### src/rtl/alu_pkg.sv
// alu_pkg: constants shared by the ALU issue/writeback slice.
//   - ALU function codes carried in the instruction op field
//   - status register bit positions {V,N,C,Z}
//   - issue FSM state encoding
//   - instruction field positions
package alu_pkg;

    localparam int ALU_DATA_W = 8;
    localparam int ALU_REG_AW = 3;

    localparam logic [3:0] OP_ADD  = 4'd0;
    localparam logic [3:0] OP_ADDC = 4'd1;
    localparam logic [3:0] OP_SUB  = 4'd2;
    localparam logic [3:0] OP_SUBC = 4'd3;
    localparam logic [3:0] OP_AND  = 4'd4;
    localparam logic [3:0] OP_OR   = 4'd5;
    localparam logic [3:0] OP_XOR  = 4'd6;
    localparam logic [3:0] OP_NOT  = 4'd7;
    localparam logic [3:0] OP_SHL  = 4'd8;
    localparam logic [3:0] OP_SHR  = 4'd9;
    localparam logic [3:0] OP_ROL  = 4'd10;
    localparam logic [3:0] OP_ROR  = 4'd11;
    localparam logic [3:0] OP_INC  = 4'd12;
    localparam logic [3:0] OP_DEC  = 4'd13;
    localparam logic [3:0] OP_MUL  = 4'd14;
    localparam logic [3:0] OP_CMP  = 4'd15;

    localparam int SREG_Z = 0;
    localparam int SREG_C = 1;
    localparam int SREG_N = 2;
    localparam int SREG_V = 3;

    localparam int INSTR_OP_MSB = 15;
    localparam int INSTR_OP_LSB = 12;
    localparam int INSTR_RD_MSB = 11;
    localparam int INSTR_RD_LSB = 9;
    localparam int INSTR_RS_MSB = 8;
    localparam int INSTR_RS_LSB = 6;

    typedef enum logic [1:0] {
        IDLE  = 2'd0,
        EXEC  = 2'd1,
        WB_HI = 2'd2
    } state_t;

endpackage

### src/rtl/regfile8x8.sv
// regfile8x8: small register file for the issue unit.
//   clk, rst_n           clock and asynchronous active-low reset (clears all entries)
//   i_we/i_waddr/i_wdata single synchronous write port
//   i_raddr_a/o_rdata_a  asynchronous read port for the destination operand
//   i_raddr_b/o_rdata_b  asynchronous read port for the source operand
//   i_raddr_d/o_rdata_d  asynchronous read port for the debug interface
module regfile8x8 #(
    parameter  int REG_COUNT = 8,
    parameter  int DATA_W    = 8,
    localparam int AW        = $clog2(REG_COUNT)
) (
    input  logic              clk,
    input  logic              rst_n,
    input  logic              i_we,
    input  logic [AW-1:0]     i_waddr,
    input  logic [DATA_W-1:0] i_wdata,
    input  logic [AW-1:0]     i_raddr_a,
    output logic [DATA_W-1:0] o_rdata_a,
    input  logic [AW-1:0]     i_raddr_b,
    output logic [DATA_W-1:0] o_rdata_b,
    input  logic [AW-1:0]     i_raddr_d,
    output logic [DATA_W-1:0] o_rdata_d
);

    logic [DATA_W-1:0] r_mem [REG_COUNT];

    // Storage array: everything clears on reset, one write per clock.
    always_ff @(posedge clk or negedge rst_n) begin
        if (!rst_n) begin
            for (int i = 0; i < REG_COUNT; i++) begin
                r_mem[i] <= '0;
            end
        end else if (i_we) begin
            r_mem[i_waddr] <= i_wdata;
        end
    end

    assign o_rdata_a = r_mem[i_raddr_a];
    assign o_rdata_b = r_mem[i_raddr_b];
    assign o_rdata_d = r_mem[i_raddr_d];

endmodule

### src/rtl/alu_issue_unit.sv
// alu_issue_unit: issue/writeback stage wrapped around an external 8-bit ALU.
//   clk, rst_n                 clock, asynchronous active-low reset
//   i_in_valid/o_in_ready      instruction handshake; i_in_instr = {op, rd, rs, 6'bx}
//   i_host_wr_*                host preload port, honoured only while idle
//   i_dbg_addr/o_dbg_data      combinational register read for debug
//   o_alu_a/o_alu_b/o_alu_fsl  registered operands and function code to the ALU
//   i_alu_result/_mul_high/_sreg  ALU outputs captured at the end of EXEC
//   o_sreg                     architectural copy of the ALU flags {V,N,C,Z}
//   o_done                     one-cycle pulse when an instruction retires
module alu_issue_unit
    import alu_pkg::*;
#(
    parameter int REG_COUNT = 8,
    parameter int DATA_W    = 8
) (
    input  logic                         clk,
    input  logic                         rst_n,
    input  logic                         i_in_valid,
    output logic                         o_in_ready,
    input  logic [15:0]                  i_in_instr,
    input  logic                         i_host_wr_en,
    input  logic [$clog2(REG_COUNT)-1:0] i_host_wr_addr,
    input  logic [DATA_W-1:0]            i_host_wr_data,
    input  logic [$clog2(REG_COUNT)-1:0] i_dbg_addr,
    output logic [DATA_W-1:0]            o_dbg_data,
    output logic [DATA_W-1:0]            o_alu_a,
    output logic [DATA_W-1:0]            o_alu_b,
    output logic [3:0]                   o_alu_fsl,
    input  logic [DATA_W-1:0]            i_alu_result,
    input  logic [DATA_W-1:0]            i_alu_mul_high,
    input  logic [3:0]                   i_alu_sreg,
    output logic [3:0]                   o_sreg,
    output logic                         o_done
);

    localparam int AW = $clog2(REG_COUNT);

    state_t            r_state;
    state_t            w_next_state;
    logic [AW-1:0]     r_rd;
    logic [DATA_W-1:0] r_hi;

    logic [3:0]        w_instr_op;
    logic [AW-1:0]     w_instr_rd;
    logic [AW-1:0]     w_instr_rs;
    logic              w_accept;
    logic [DATA_W-1:0] w_rd_data;
    logic [DATA_W-1:0] w_rs_data;
    logic              w_wr_en;
    logic [AW-1:0]     w_wr_addr;
    logic [DATA_W-1:0] w_wr_data;
    logic              w_done;
    logic              w_unused_instr;

    assign w_instr_op     = i_in_instr[INSTR_OP_MSB:INSTR_OP_LSB];
    assign w_instr_rd     = i_in_instr[INSTR_RD_MSB:INSTR_RD_LSB];
    assign w_instr_rs     = i_in_instr[INSTR_RS_MSB:INSTR_RS_LSB];
    assign w_unused_instr = &{1'b0, i_in_instr[5:0]};

    // A pending host write blocks acceptance so the single write port never
    // has to arbitrate between the host and an instruction.
    assign o_in_ready = (r_state == IDLE) && !i_host_wr_en;
    assign w_accept   = i_in_valid && o_in_ready;

    // Operand reads are addressed straight from the offered instruction so
    // the values are captured on the accepting edge.
    regfile8x8 #(
        .REG_COUNT (REG_COUNT),
        .DATA_W    (DATA_W)
    ) u_regfile (
        .clk       (clk),
        .rst_n     (rst_n),
        .i_we      (w_wr_en),
        .i_waddr   (w_wr_addr),
        .i_wdata   (w_wr_data),
        .i_raddr_a (w_instr_rd),
        .o_rdata_a (w_rd_data),
        .i_raddr_b (w_instr_rs),
        .o_rdata_b (w_rs_data),
        .i_raddr_d (i_dbg_addr),
        .o_rdata_d (o_dbg_data)
    );

    always_ff @(posedge clk or negedge rst_n) begin
        if (!rst_n) begin
            r_state <= IDLE;
        end else begin
            r_state <= w_next_state;
        end
    end

    // Sequencing and register-file write selection. The host owns the write
    // port in IDLE; EXEC writes the low result (compare included); WB_HI
    // writes the high product into the next register, wrapping past the top.
    always_comb begin
        w_next_state = r_state;
        w_wr_en      = 1'b0;
        w_wr_addr    = r_rd;
        w_wr_data    = i_alu_result;
        w_done       = 1'b0;
        case (r_state)
            IDLE: begin
                if (i_host_wr_en) begin
                    w_wr_en   = 1'b1;
                    w_wr_addr = i_host_wr_addr;
                    w_wr_data = i_host_wr_data;
                end else if (i_in_valid) begin
                    w_next_state = EXEC;
                end
            end
            EXEC: begin
                w_wr_en = 1'b1;
                if (o_alu_fsl == OP_MUL) begin
                    w_next_state = WB_HI;
                end else begin
                    w_done       = 1'b1;
                    w_next_state = IDLE;
                end
            end
            WB_HI: begin
                w_wr_en      = 1'b1;
                w_wr_addr    = r_rd + AW'(1);
                w_wr_data    = r_hi;
                w_done       = 1'b1;
                w_next_state = IDLE;
            end
            default: begin
                w_next_state = IDLE;
            end
        endcase
    end

    // Datapath registers: ALU operands are loaded on accept and held through
    // EXEC; flags and the high product are captured as EXEC finishes.
    always_ff @(posedge clk or negedge rst_n) begin
        if (!rst_n) begin
            r_rd      <= '0;
            r_hi      <= '0;
            o_alu_a   <= '0;
            o_alu_b   <= '0;
            o_alu_fsl <= '0;
            o_sreg    <= '0;
            o_done    <= 1'b0;
        end else begin
            o_done <= w_done;
            if (w_accept) begin
                r_rd      <= w_instr_rd;
                o_alu_a   <= w_rd_data;
                o_alu_b   <= w_rs_data;
                o_alu_fsl <= w_instr_op;
            end
            if (r_state == EXEC) begin
                o_sreg <= i_alu_sreg;
                if (o_alu_fsl == OP_MUL) begin
                    r_hi <= i_alu_mul_high;
                end
            end
        end
    end

endmodule

### config.mk
export PLATFORM = asap7
export DESIGN_NAME = alu_issue_unit
export DESIGN_NICKNAME = d
export VERILOG_FILES = /design/src/rtl/alu_pkg.sv /design/src/rtl/regfile8x8.sv /design/src/rtl/alu_issue_unit.sv
export SDC_FILE = /design/constraint.sdc
export NUM_CORES = 1
export LEC_CHECK = 0
export BUFFER_PORTS_ARGS = -buffer_cell BUFx4_ASAP7_75t_R
export CORE_MARGIN = 1
export CORE_UTILIZATION = 50
export CORNER = BC
export DETAILED_ROUTE_END_ITERATION = 10
export PLACE_DENSITY = 0.72
export SLEW_MARGIN = 10
export SYNTH_ARGS = -nofsm -noshare
export SYNTH_HDL_FRONTEND = slang
export SYNTH_HIERARCHICAL = 1
export SYNTH_MINIMUM_KEEP_SIZE = 0
export SYNTH_SLANG_ARGS = --single-unit
### constraint.sdc
# times in ps, capacitances in fF
create_clock -name clk -period 260 [get_ports clk]
set_input_delay 0 -clock clk [delete_from_list [all_inputs] [get_ports clk]]
set_output_delay 0 -clock clk [all_outputs]
set_load 2 [all_outputs]
# Yosys cells after proc, flatten, opt, wreduce, memory -nomap -nowiden
# Cells that the tools add are included.
[classes]
n_addsub = 1
mul = 0
n_div = 0
n_lt_le_gt_ge = 5
eq_ne = 5
shift = 0
mux = 24
n_bitwise = 4
reduce_logical = 8
[op_table]
columns = ["cell", "count"]
rows = [
  ["$bmux 8 s3", 3],
  ["$bwmux 64", 1],
  ["$mux 8", 8],
  ["$demux 8 s3", 1],
  ["$ge 4x4->1 const B", 4],
  ["$not 3->4", 4],
  ["$pmux 8 s2", 1],
  ["$mux 2", 3],
  ["$pmux 3 s2", 1],
  ["$eq 4x4->1 const B", 1],
  ["$lt 4x1->1 const B", 1],
  ["$ne 2x2->1 const B", 2],
  ["$pmux 1 s2", 2],
  ["$pmux 2 s2", 1],
  ["$reduce_and 2->1", 2],
  ["$add 3x1->3 const B", 1],
  ["$logic_and 1x1->1", 3],
  ["$mux 3", 1],
  ["$eq 2x1->1 const B", 1],
  ["$eq 2x2->1 const B", 1],
  ["$logic_not 2->1", 1],
  ["$mux 1", 2],
  ["$reduce_or 2->1", 1],
  ["$logic_not 1->1", 1],
]
[totals]
ff_bits = 102
latchBits = 0
ram_bits = 0
romBits = 0
in_bits = 54
out_inout_bits = 34
word_cells = 63
memories = 0

# Longest topological paths before layout
# Gate-level depths: netlist of run 1.
[depth]
word_depth = 8
depth_mapped = 11
ltp_nobuf = 8

# Hierarchy
# The synthesis of run 1 kept the hierarchy.
[by_module_without_submodules]
columns = ["mod", "n_inst", "cells_each", "area_each_um2", "seq_area_each_um2"]
rows = [
  ["regfile8x8", 1, 506, 67.287, 24.261],
  ["alu_issue_unit", 1, 208, 29.408, 14.405],
]

# Worst setup path before layout of run 1
# Ideal clock, no wire load.
[synth_timing]
kind = "register to register"
startpoint = "reg r_state[0]"
endpoint = "reg u_regfile/r_mem[42] in the netlist's numbering"
setup_time_ps = 14.7
arrival_time_ps = 227.8
t_required_ps = 245.3
path_slack_ps = 17.5
stages_incl_launch_ff = 12
path_buffers = 3
period_less_slack_ps = 242.5
path_cell_list = "DFFASRHQNx1 > BUFx6f > NAND2x2 > NOR2x1 > AO21x1 > AOI221x1 > INVx1 > OR4x1 > BUFx6f > BUFx12f > NAND2x1 > OA21x2"
[synth_via]
elab_chain_len = 8
elab_cells_between_ends = 14
cone_classes = "2 x order compare; 2 x eq/ne; 6 x mux; 1 x bitwise; 3 x reduce/logical"
[synth_lines]
columns = ["element", "line_no", "source"]
rows = [
  ["start, declared", "alu_issue_unit.sv:38", "state_t r_state;"],
  ["start signal, assigned", "alu_issue_unit.sv:88", "r_state <= w_next_state;"],
  ["$eq 2x2->1 or $logic_not 2->1 (tied branches)", "alu_issue_unit.sv:101", "case (r_state)"],
  ["$pmux 3 s2 (*)", "alu_issue_unit.sv:101", ""],
  ["net w_wr_addr[1]", "alu_issue_unit.sv:50", "logic [AW-1:0] w_wr_addr;"],
  ["$not 3->4 (not written as such) (*)", "regfile8x8.sv:34", "r_mem[i_waddr] <= i_wdata;"],
  ["$ge 4x4->1 (not written as such) or $lt 4x1->1 (tied branches)", "regfile8x8.sv:34", ""],
  ["$logic_and 1x1->1 (not written as such)", "regfile8x8.sv:34", ""],
  ["$mux 8 (not written as such)", "regfile8x8.sv:34", ""],
  ["$demux 8 s3 (*)", "regfile8x8.sv:34", ""],
  ["$bwmux 64 (*)", "regfile8x8.sv:34", ""],
  ["end signal, assigned by index", "regfile8x8.sv:34", ""],
  ["end, declared", "regfile8x8.sv:25", "logic [DATA_W-1:0] r_mem [REG_COUNT];"],
]
# The timed path passes the listed nets; every way through them passes the cells marked *.
# A chain may end at the register's enable or synchronous reset.

# Worst setup path in the final report of run 1
[layout_timing]
startpoint = "reg r_state[0]"
endpoint = "reg u_regfile/r_mem[11] in the netlist's numbering"
# The elaborated chain is that of the path after synthesis.

==> metrics, run 1 <==
Routed WL ~2.3 mm; WP data required 298 ps; final instance area around 110 sq um; final hold slack 2.83 ps; routed wl M4 roughly 240 um; Unique masters post-synth 27; post-synthesis compound-gate area fraction approximately 25%; Final ANT Viol Nets 0; worst slack, placed roughly 22 ps; simple-gate share of the synthesized area 24.4%; H-tree Lvls 3; Worst setup EP type register; Hold/Removal Path Class in -> reg; asr flop ratio synth 100%; Synth-to-Final Area Change 18.9%; worst skew pair latency between 50 and 60 ps; Starting Density between 50% and 60%; Max Clock Skew roughly 4 ps; r2r endpoint u_regfile/r_mem[11]; CTS Buffer Depth 2; slowest library cell on the worst path DFFASRHQNx1; Warnings, synthesis 33; DR iter-0 viols around 290; Worst Path Max Fanout 16; first-pass GRT wire length 3.47 mm; Num CTS Buffers 9; share of layout cells above drive strength 1 about 36%; Std-Cell Core Area roughly 190 sq um; RR Startpoint r_state[0]; Flop pwr share between 40% and 50%; Startpoint Class register; Clk pin slew, worst setup/hold paths around 25 ps; Fin. Hold Viols 0; Worst Tran Pin Value between 100 and 150 ps; largest family of logic cells by synthesized area compound AO/OA/AOI/OAI gates; # diodes 0; P_leak between 60 and 70 nW; Final Non-Filler Cells 1062; P_sw 1.03 mW; combinational share of power a little over two fifths; GR Util All Layers 11.0%; setup ws final between 15 and 20 ps; Pint 1.70 mW; nets@finish around 1000; max frequency ~4100 MHz; root buf cell BUFx4; Die X ~16 um; Slew headroom 53.2%; reg2reg path depth 8; synthesized-area fraction occupied by adder cells 0%; PnR Total Power approximately 2.7 mW; Detail Placement HPWL 1.53 mm; status completed; I/O Buffers 81; Vias/cell between 7 and 8; Max rail drop VDD 5.47 mV; clock sink count between 100 and 150; largest net degree at the start of global routing 66; sequential share of the synthesized area 40.0%; reg2reg setup slack roughly 17 ps; via count of the first global-routing pass slightly below 7000; Crit Path Category reg -> reg; Max Cap Viol 0; Final Cycle Share between 90 and 100%; CTS tree built; Final setup viols 0; Via Count around 7600; Placer Congestion 0.603; CP arrival 281 ps; standard-cell rows 51; PD cells 23700 nW/um^2; Final Slew Violations 0; xor and xnor area share after synthesis 0%; Netlist Area Pre-Place between 90 and 100 sq um; gr ovfl total 0; boundary pin count just under 90; DIE AREA between 200 and 300 sq um; setup TNS 0 ps; Critical Path Max Stage Delay 56 ps; placed insts a little under 1000; M3 wire length 1.14 mm; M2 wire length just under 800 um; hold depth 5; post-route minimum period 243 ps; post_cts resized 0; Pre-Repair DR Iteration Count 4; Avg Cell Area, Syn around 0.14 sq um; post-layout util around three fifths; clock share of power between 10% and 20%; RSZ-0062 raised after global routing no; register bit count reported by yosys between 100 and 150; worst hold endpoint r_rd[1]; Net Sw Frac a little under two fifths; critical-path cell list BUFx6f > AND3x1 > AO221x1 > INVx2 > OR4x1 > BUFx3 > NAND2x1 > OA21x2; Die Y around 16 um; HP Start i_in_instr[10]; Wirelength per Cell 2.12 um; Post-Syn Instances 714; DR DRC count 0; placed cell areas 107 sq um; Synth Flop Type DFFASRHQNx1
-- final cells by class --
cell class	count	area, sq um
Clock inverter	7	1.18
Inverter	78	3.47
Fill cell	1020	76.2
Tap cell	102	2.97
Multi-Input combinational cell	484	47.5
Sequential cell	102	38.7
Clock buffer	9	0.919
Timing Repair Buffer	178	15.8
Tie cell	102	4.46
-- critical path: cells and delay by family, from the launching register on --
kind / cells / cell delay (ps)
AND/OR/NAND/NOR: 3 / 61
buffers and inverters: 3 / 59
flip-flops: 1 / 56
AO/OA/AOI/OAI: 2 / 49
-- power by group through the flow --
stage,clock network [mW],registers [mW],logic [mW]
finish,0.342,1.22,1.17
global route,0.360,1.23,1.22
CTS,0.346,1.21,1.16
detailed placement,0,1.23,1.10
global placement,0,1.23,1.08
floorplan,0,1.20,0.916
-- per-layer routing --
metal  share of wire, %  GRT usage (%)  vias up
M2                   35           25.1     4136
M4                   11           1.92       75
M1                    -              -     2815
M3                   51           23.0      548
M7                    0              0        -
M5                  3.8           3.50        0
M6                    0              0        0
-- worst max path at each step --
stage	startpoint	to	slack [ps]	depth (start not counted)
2_1_floorplan	r_state[0]	u_regfile/r_mem[42]	18	11
3_3_place_gp	r_state[0]	u_regfile/r_mem[11]	23	8
3_5_place_dp	r_state[0]	u_regfile/r_mem[12]	22	8
4_1_cts	r_state[0]	u_regfile/r_mem[11]	18	8
5_1_grt	r_state[0]	u_regfile/r_mem[12]	11	8
6_report	r_state[0]	u_regfile/r_mem[11]	17	8
-- layout by cell type, fill, tap and decap left out, types with 34 or more instances in the layout --
cell           n
DFFASRHQNx1  102
TIEHIx1      102
INVx1         74
AO21x1        72
OA21x2        34
BUFx4         90
BUFx2         78
NAND2x1      127
OA211x2       96
NOR2x1        85
-- logic make-up (layout without fill, tap and decap cells) --
family	count (synthesis)	after routing
other	2	102
AOI/OAI and AO/OA	222	222
buffers and inverters	126	272
DFF	102	102
and+or+nand+nor	262	262
-- cell usage after synthesis (3+ instances only) --
| cell type | number | area [sq um] |
|---|---|---|
| AO21x1 | 72 | 6.30 |
| INVx2 | 4 | 0.233 |
| INVx1 | 74 | 3.24 |
| OA211x2 | 96 | 11.2 |
| NAND2x1 | 127 | 11.1 |
| DFFASRHQNx1 | 102 | 38.7 |
| AND3x1 | 4 | 0.350 |
| BUFx12f | 11 | 2.89 |
| OR4x1 | 27 | 2.76 |
| OAI22x1 | 9 | 1.31 |
| BUFx4f | 3 | 0.350 |
| NOR2x1 | 85 | 7.44 |
| BUFx6f | 17 | 2.48 |
| OA21x2 | 34 | 3.47 |
| AO221x1 | 9 | 1.31 |
| BUFx3 | 3 | 0.262 |
| BUFx2 | 14 | 1.02 |
| AND2x2 | 9 | 0.787 |
| AND4x1 | 4 | 0.408 |
-- state kept, by name (all words and copies together) (netlist names) --
signal,cells
o_done,1
r_rd,3
o_alu_a,8
r_state,2
o_alu_b,8
u_regfile/r_mem,64
r_hi,8
o_sreg,4
o_alu_fsl,4
-- what timing repair did --
action / in CTS / in global routing
endpoints found under the hold margin: 95 / 0
hold buffers: 78 / 0
setup buffers: 0 / 0
(Power assumes the default switching activity.)
==> run 2, diff against run 1 <==
==> constraint.sdc (replaced) <==
# times in ps, capacitances in fF
create_clock -name clk -period 300 [get_ports clk]
set_input_delay 0 -clock clk [delete_from_list [all_inputs] [get_ports clk]]
set_output_delay 0 -clock clk [all_outputs]
set_load 2 [all_outputs]
==> run 2 against run 1 <==
  * Sequential power fell by 14%
  * Via count fell by 0.69%
  * Sequential share of layout area rose by 0.21 points
  * Flip-flop and latch count did not move
  * Global-route usage barely moved
  * Combinational power fell by 14%
  * Worst hold slack got worse by 0.68 ps
  * First-iteration DRC count fell by 20%
  * Critical endpoint unchanged
==> metrics, run 2 (synthesis gave the netlist of run 1 again) <==
Vias/cell 7.16 (was 7.13); PnR Total Power 2.37 mW (was 2.72 mW); commonest non-fill, non-tap cells in the layout NAND2x1, DFFASRHQNx1, TIEHIx1 (unchanged); Via Count 7522 (was 7574); H-tree Lvls 3 (unchanged); first-pass GRT wire length 3.49 mm (was 3.47 mm); setup TNS 0 ps (unchanged); CTS tree built (unchanged); post_cts resized 0 (unchanged); Final Cycle Share 85.7% (was 93.4%); reg2reg path depth 9 (was 8); DR iter-0 viols 230 (was 288); Pre-Repair DR Iteration Count 4 (unchanged); PD cells 20800 nW/um^2 (was 23700 nW/um^2); Max Clock Skew 3.29 ps (was 3.99 ps); Storage cell area 38.7 sq um (unchanged); largest net degree at the start of global routing 97 (was 66); Detail Placement HPWL 1.52 mm (was 1.53 mm); I/O Buffers 81 (unchanged); Final setup viols 0 (unchanged); M3 usage 23.0% (about the same); Startpoint Class register (unchanged); Crit Path Category reg -> reg (unchanged); status completed (unchanged); Hold/Removal Path Class in -> reg (unchanged); max reg flops 64 (unchanged); Starting Density 50.6% (unchanged); GR M4 Demand/Resource 2.14% (was 1.92%); cts hold-fix bufs 63 (was 78); gr ovfl total 0 (unchanged); CP arrival 294 ps (was 281 ps); Synth-to-Final Area Change 18.1% (was 18.9%); leading cell type in the layout, fill and taps excluded NAND2x1 (unchanged); Final Non-Filler Cells 1050 (was 1062); Slew headroom 39.8% (was 53.2%); Final Slew Violations 0 (unchanged); nets@finish 997 (was 1009); Routed WL 2.26 mm (was 2.25 mm); P_leak 60.1 nW (was 60.2 nW); Placer Congestion 0.590 (was 0.603); Fin. Hold Viols 0 (unchanged); GR Util All Layers 11.0% (about the same); Num CTS Buffers 9 (unchanged); Largest Register u_regfile/r_mem (unchanged); layer with the highest usage M2 (unchanged); Max rail drop VDD 4.71 mV (was 5.47 mV); root buf cell BUFx4 (unchanged); standard-cell rows 51 (unchanged); Worst setup EP type register (unchanged); via count of the first global-routing pass 7019 (was 6875); Max Cap Viol 0 (unchanged); clock sink count 102 (unchanged); final instance area 114 sq um (was 115 sq um); M2 Use GR 24.6% (was 25.1%); max frequency 3890 MHz (was 4120 MHz); DR DRC count 0 (unchanged); placed cell areas 107 sq um (about the same); WP data required 337 ps (was 298 ps); Die Y 15.9 um (unchanged); area occupied by multi-input gates 47.5 sq um (unchanged); Die X 15.9 um (unchanged); fillcell total 998 (was 1020); boundary pin count 88 (unchanged); worst skew pair latency 50 ps (was 52 ps); # diodes 0 (unchanged); post-route minimum period 257 ps (was 243 ps); Final ANT Viol Nets 0 (unchanged); setup bufs post-CTS 0 (unchanged); Wirelength per Cell 2.16 um (was 2.12 um); DIE AREA 253 sq um (unchanged); share of layout cells above drive strength 1 34.7% (was 35.5%); hold depth 5 (unchanged); Std-Cell Core Area 191 sq um (unchanged); Worst Path Max Fanout 16 (unchanged); RSZ-0062 raised after global routing no (unchanged); placed insts 964 (was 968); CTS Buffer Depth 2 (unchanged); Clk pin slew, worst setup/hold paths 22 ps (was 25 ps); Worst Tran Pin Value 193 ps (was 150 ps)
## run 2: cell count changes in the layout (fill, tap and decap cells not counted), sizes merged
cell and change:
CKINVDC -2, BUF -7, INV -3
## run 2: critical path: stages (launching register included)
cell and delay, ps:
DFFASRHQNx1 64, NAND2x2 22, NOR2x1 9, AO21x1 18
AOI221x1 24, INVx1 17, OR4x1 26, BUFx3 27
NAND2x1 13, OA21x2 17
## run 2: worst paths after layout
| path | startpoint | to | slack (ps) |
|---|---|---|---|
| max reg2reg | r_state[0] | u_regfile/r_mem[11] | 43 |
| max | r_state[0] | u_regfile/r_mem[11] | 43 |
| min reg2reg | u_regfile/r_mem[10] | u_regfile/r_mem[10] | 49 |
| min | i_alu_sreg[2] | o_sreg[2] | 2 |
| max in group asynchronous | rst_n | r_rd[0] | 202 |
| min in group asynchronous | rst_n | o_alu_b[3] | 3 |
## run 2: through the flow
| stage | worst slack (ps) | utilization [%] | hold slack [ps] |
|---|---|---|---|
| finish | 43.0 | 59.8 | 2.15 |
| global route | 37.0 | 59.8 | 0.452 |
| CTS | 46.5 | 59.2 | 0.0848 |
| detailed placement | 50.6 | 55.9 | 20.5 |
| global placement | 54.7 | 55.9 | 20.3 |
| floorplan | 57.5 | - | -16.9 |
## run 2: final cells by class
| type | count | area share, % |
|---|---|---|
| sequential | 102 | 33.9 |
| tie | 102 | 3.91 |
| multi-input combinational | 484 | 41.6 |
| timing repair buffer | 166 | 13.4 |
| clock buffer | 14 | 1.44 |
| inverter | 78 | 3.04 |
| clock inverter | 2 | 0.140 |
| tap | 102 | 2.60 |
## run 2: where the power goes
group | switching [mW] | internal (mW)
clock network | 0.171 | 0.137
registers | 0.255 | 0.798
logic | 0.433 | 0.578
## run 2: layer usage
metal	vias up	routed length (um)
M1	2791	-
M2	4104	769
M3	522	1150
M4	103	246
M5	2	102
M6	0	0
M7	-	0
==> run 3, diff against run 2 <==
--- a/config.mk
+++ b/config.mk
@@ -11,6 +11,7 @@
 export CORNER = BC
 export DETAILED_ROUTE_END_ITERATION = 10
 export PLACE_DENSITY = 0.72
+export RECOVER_POWER = 100
 export SLEW_MARGIN = 10
 export SYNTH_ARGS = -nofsm -noshare
 export SYNTH_HDL_FRONTEND = slang
==> run 3 against run 2 <==
  * Critical path depth shrank 1
  * Non-clock buffer count is the same
  * Sequential power is essentially flat
  * Register-to-register slack lost 12 ps
  * Clock skew shrank 0.069 ps
  * First-iteration DRC count grew 31%
  * Worst setup slack lost 12 ps
  * Worst hold slack is essentially flat
  * Global-route usage is the same
==> metrics, run 3 (synthesis gave the netlist of run 1 again) <==
Flop pwr share 44.5% (was 44.4%); clock sink count 102 (unchanged); final instance area 113 sq um (was 114 sq um); setup TNS 0 ps (unchanged); placed insts 964 (unchanged); Worst Path Max Fanout 12 (was 16); Storage cell area 38.7 sq um (unchanged); PD cells 20900 nW/um^2 (was 20800 nW/um^2); CTS tree built (unchanged); Critical Path Max Stage Delay 62 ps (was 64 ps); Routed WL 2.28 mm (was 2.26 mm); Hold/Removal Path Class in -> reg (unchanged); Clk pin slew, worst setup/hold paths 22 ps (about the same); share of layout cells above drive strength 1 34.5% (was 34.7%); commonest non-fill, non-tap cells in the layout NAND2x1, DFFASRHQNx1, TIEHIx1 (unchanged); slowest library cell on the worst path DFFASRHQNx1 (unchanged); DR DRC count 0 (unchanged); Synth-to-Final Area Change 17.3% (was 18.1%); I/O Buffers 81 (unchanged); Wirelength per Cell 2.17 um (was 2.16 um); Largest Register u_regfile/r_mem (unchanged); worst skew pair latency 50 ps (about the same); Num CTS Buffers 9 (unchanged); worst slack, placed 50.6 ps (unchanged); max reg flops 64 (unchanged); DR iter-0 viols 301 (was 230); Die X 15.9 um (unchanged); Worst Tran Pin Value 188 ps (was 193 ps); clock share of power 13.0% (about the same); RSZ-0062 raised after global routing no (unchanged); RR Startpoint r_state[1] (was r_state[0]); final hold slack 2.12 ps (was 2.15 ps); P_sw 858 uW (was 859 uW); Final Non-Filler Cells 1050 (unchanged); H-tree Lvls 3 (unchanged); Std-Cell Core Area 191 sq um (unchanged); Die Y 15.9 um (unchanged); boundary pin count 88 (unchanged); combinational share of power 42.5% (was 42.6%); Max Cap Viol 0 (unchanged); DIE AREA 253 sq um (unchanged); root buf cell BUFx4 (unchanged); Final ANT Viol Nets 0 (unchanged); gr ovfl total 0 (unchanged); CP arrival 306 ps (was 294 ps); standard-cell rows 51 (unchanged); Final Slew Violations 0 (unchanged); critical-path cell list INVx1 > AND3x1 > AO221x1 > NOR2x1 > AND3x1 > BUFx2 > NOR2x1 > AO21x1 (was NAND2x2 > NOR2x1 > AO21x1 > AOI221x1 > INVx1 > OR4x1 > BUFx3 > NAND2x1 > OA21x2); Max rail drop VDD 4.80 mV (was 4.71 mV); Final setup viols 0 (unchanged); Slew headroom 41.4% (was 39.8%); Startpoint Class register (unchanged); HP Start i_alu_sreg[2] (unchanged); setup bufs post-CTS 0 (unchanged); Starting Density 50.6% (unchanged); Worst Path Buf+Inv 2 (unchanged); status completed (unchanged); Detail Placement HPWL 1.52 mm (unchanged); post-layout util 59.3% (was 59.8%); PnR Total Power 2.37 mW (about the same); Vias/cell 7.22 (was 7.16); max frequency 3720 MHz (was 3890 MHz); Pre-Repair DR Iteration Count 4 (unchanged); # diodes 0 (unchanged); CTS Buffer Depth 2 (unchanged); P_leak 58.9 nW (was 60.1 nW); Max Clock Skew 3.22 ps (was 3.29 ps); leading cell type in the layout, fill and taps excluded NAND2x1 (unchanged); first-pass GRT wire length 3.49 mm (unchanged); placed cell areas 107 sq um (unchanged); via count of the first global-routing pass 7019 (unchanged); area occupied by multi-input gates 47.5 sq um (unchanged); setup ws final 31.0 ps (was 43.0 ps); Placer Congestion 0.590 (unchanged); Net Sw Frac 36.3% (was 36.2%); fillcell total 1010 (was 998); GR Util All Layers 11.0% (unchanged); Via Count 7580 (was 7522); Fin. Hold Viols 0 (unchanged); nets@finish 997 (unchanged); start point of the critical path r_state[1] (was r_state[0]); Final Cycle Share 89.7% (was 85.7%); Worst setup EP type register (unchanged); WP data required 337 ps (about the same); Pint 1.51 mW (about the same); largest net degree at the start of global routing 97 (unchanged); Crit Path Category reg -> reg (unchanged); post-route minimum period 269 ps (was 257 ps); CP delay by family, top simple AND/OR/NAND/NOR gates (unchanged)
[run 3: final cells by class]
cell class	count	share of cell area [%]
Multi-Input combinational cell	484	41.9
Sequential cell	102	34.1
Inverter	78	3.03
Timing Repair Buffer	166	12.9
Tap cell	102	2.62
Tie cell	102	3.93
Clock inverter	2	0.141
Clock buffer	14	1.45
[run 3: tightest hold or removal path, cell delays in order]
cell and delay, ps:
BUFx2 10, BUFx4 17, BUFx2 13, AO21x1 14, BUFx2 12
[run 3: path summary, 6_finish.rpt]
| path | slack, ps | cells after the start | to |
|---|---|---|---|
| min reg2reg | 48 | 2 | u_regfile/r_mem[10] |
| min | 2 | 5 | o_sreg[2] |
| max | 31 | 8 | u_regfile/r_mem[54] |
| min in group asynchronous | 2 | 6 | o_alu_b[3] |
| max reg2reg | 31 | 8 | u_regfile/r_mem[54] |
| max in group asynchronous | 118 | 8 | r_state[1] |
[run 3: what timing repair did]
item,in CTS,in global routing
endpoints found under the setup margin,0,0
hold buffers,63,5
gates resized for setup,0,0
hold endpoints to repair,112,22
[run 3: power groups by stage]
stage	registers, mW	logic, mW	clock network (mW)
floorplan	1.04	0.794	0
global placement	1.06	0.937	0
detailed placement	1.07	0.952	0
CTS	1.05	0.998	0.308
global route	1.07	1.05	0.321
finish	1.05	1.01	0.307
[run 3: metal layers]
| layer | vias to the layer above | global-route usage [%] | routed length [um] |
|---|---|---|---|
| M1 | 2791 | - | - |
| M2 | 4116 | 24.6 | 755 |
| M7 | - | 0.0687 | 0 |
| M4 | 98 | 2.14 | 264 |
| M3 | 575 | 23.0 | 1150 |
| M6 | 0 | 0 | 0 |
| M5 | 0 | 4.08 | 102 |
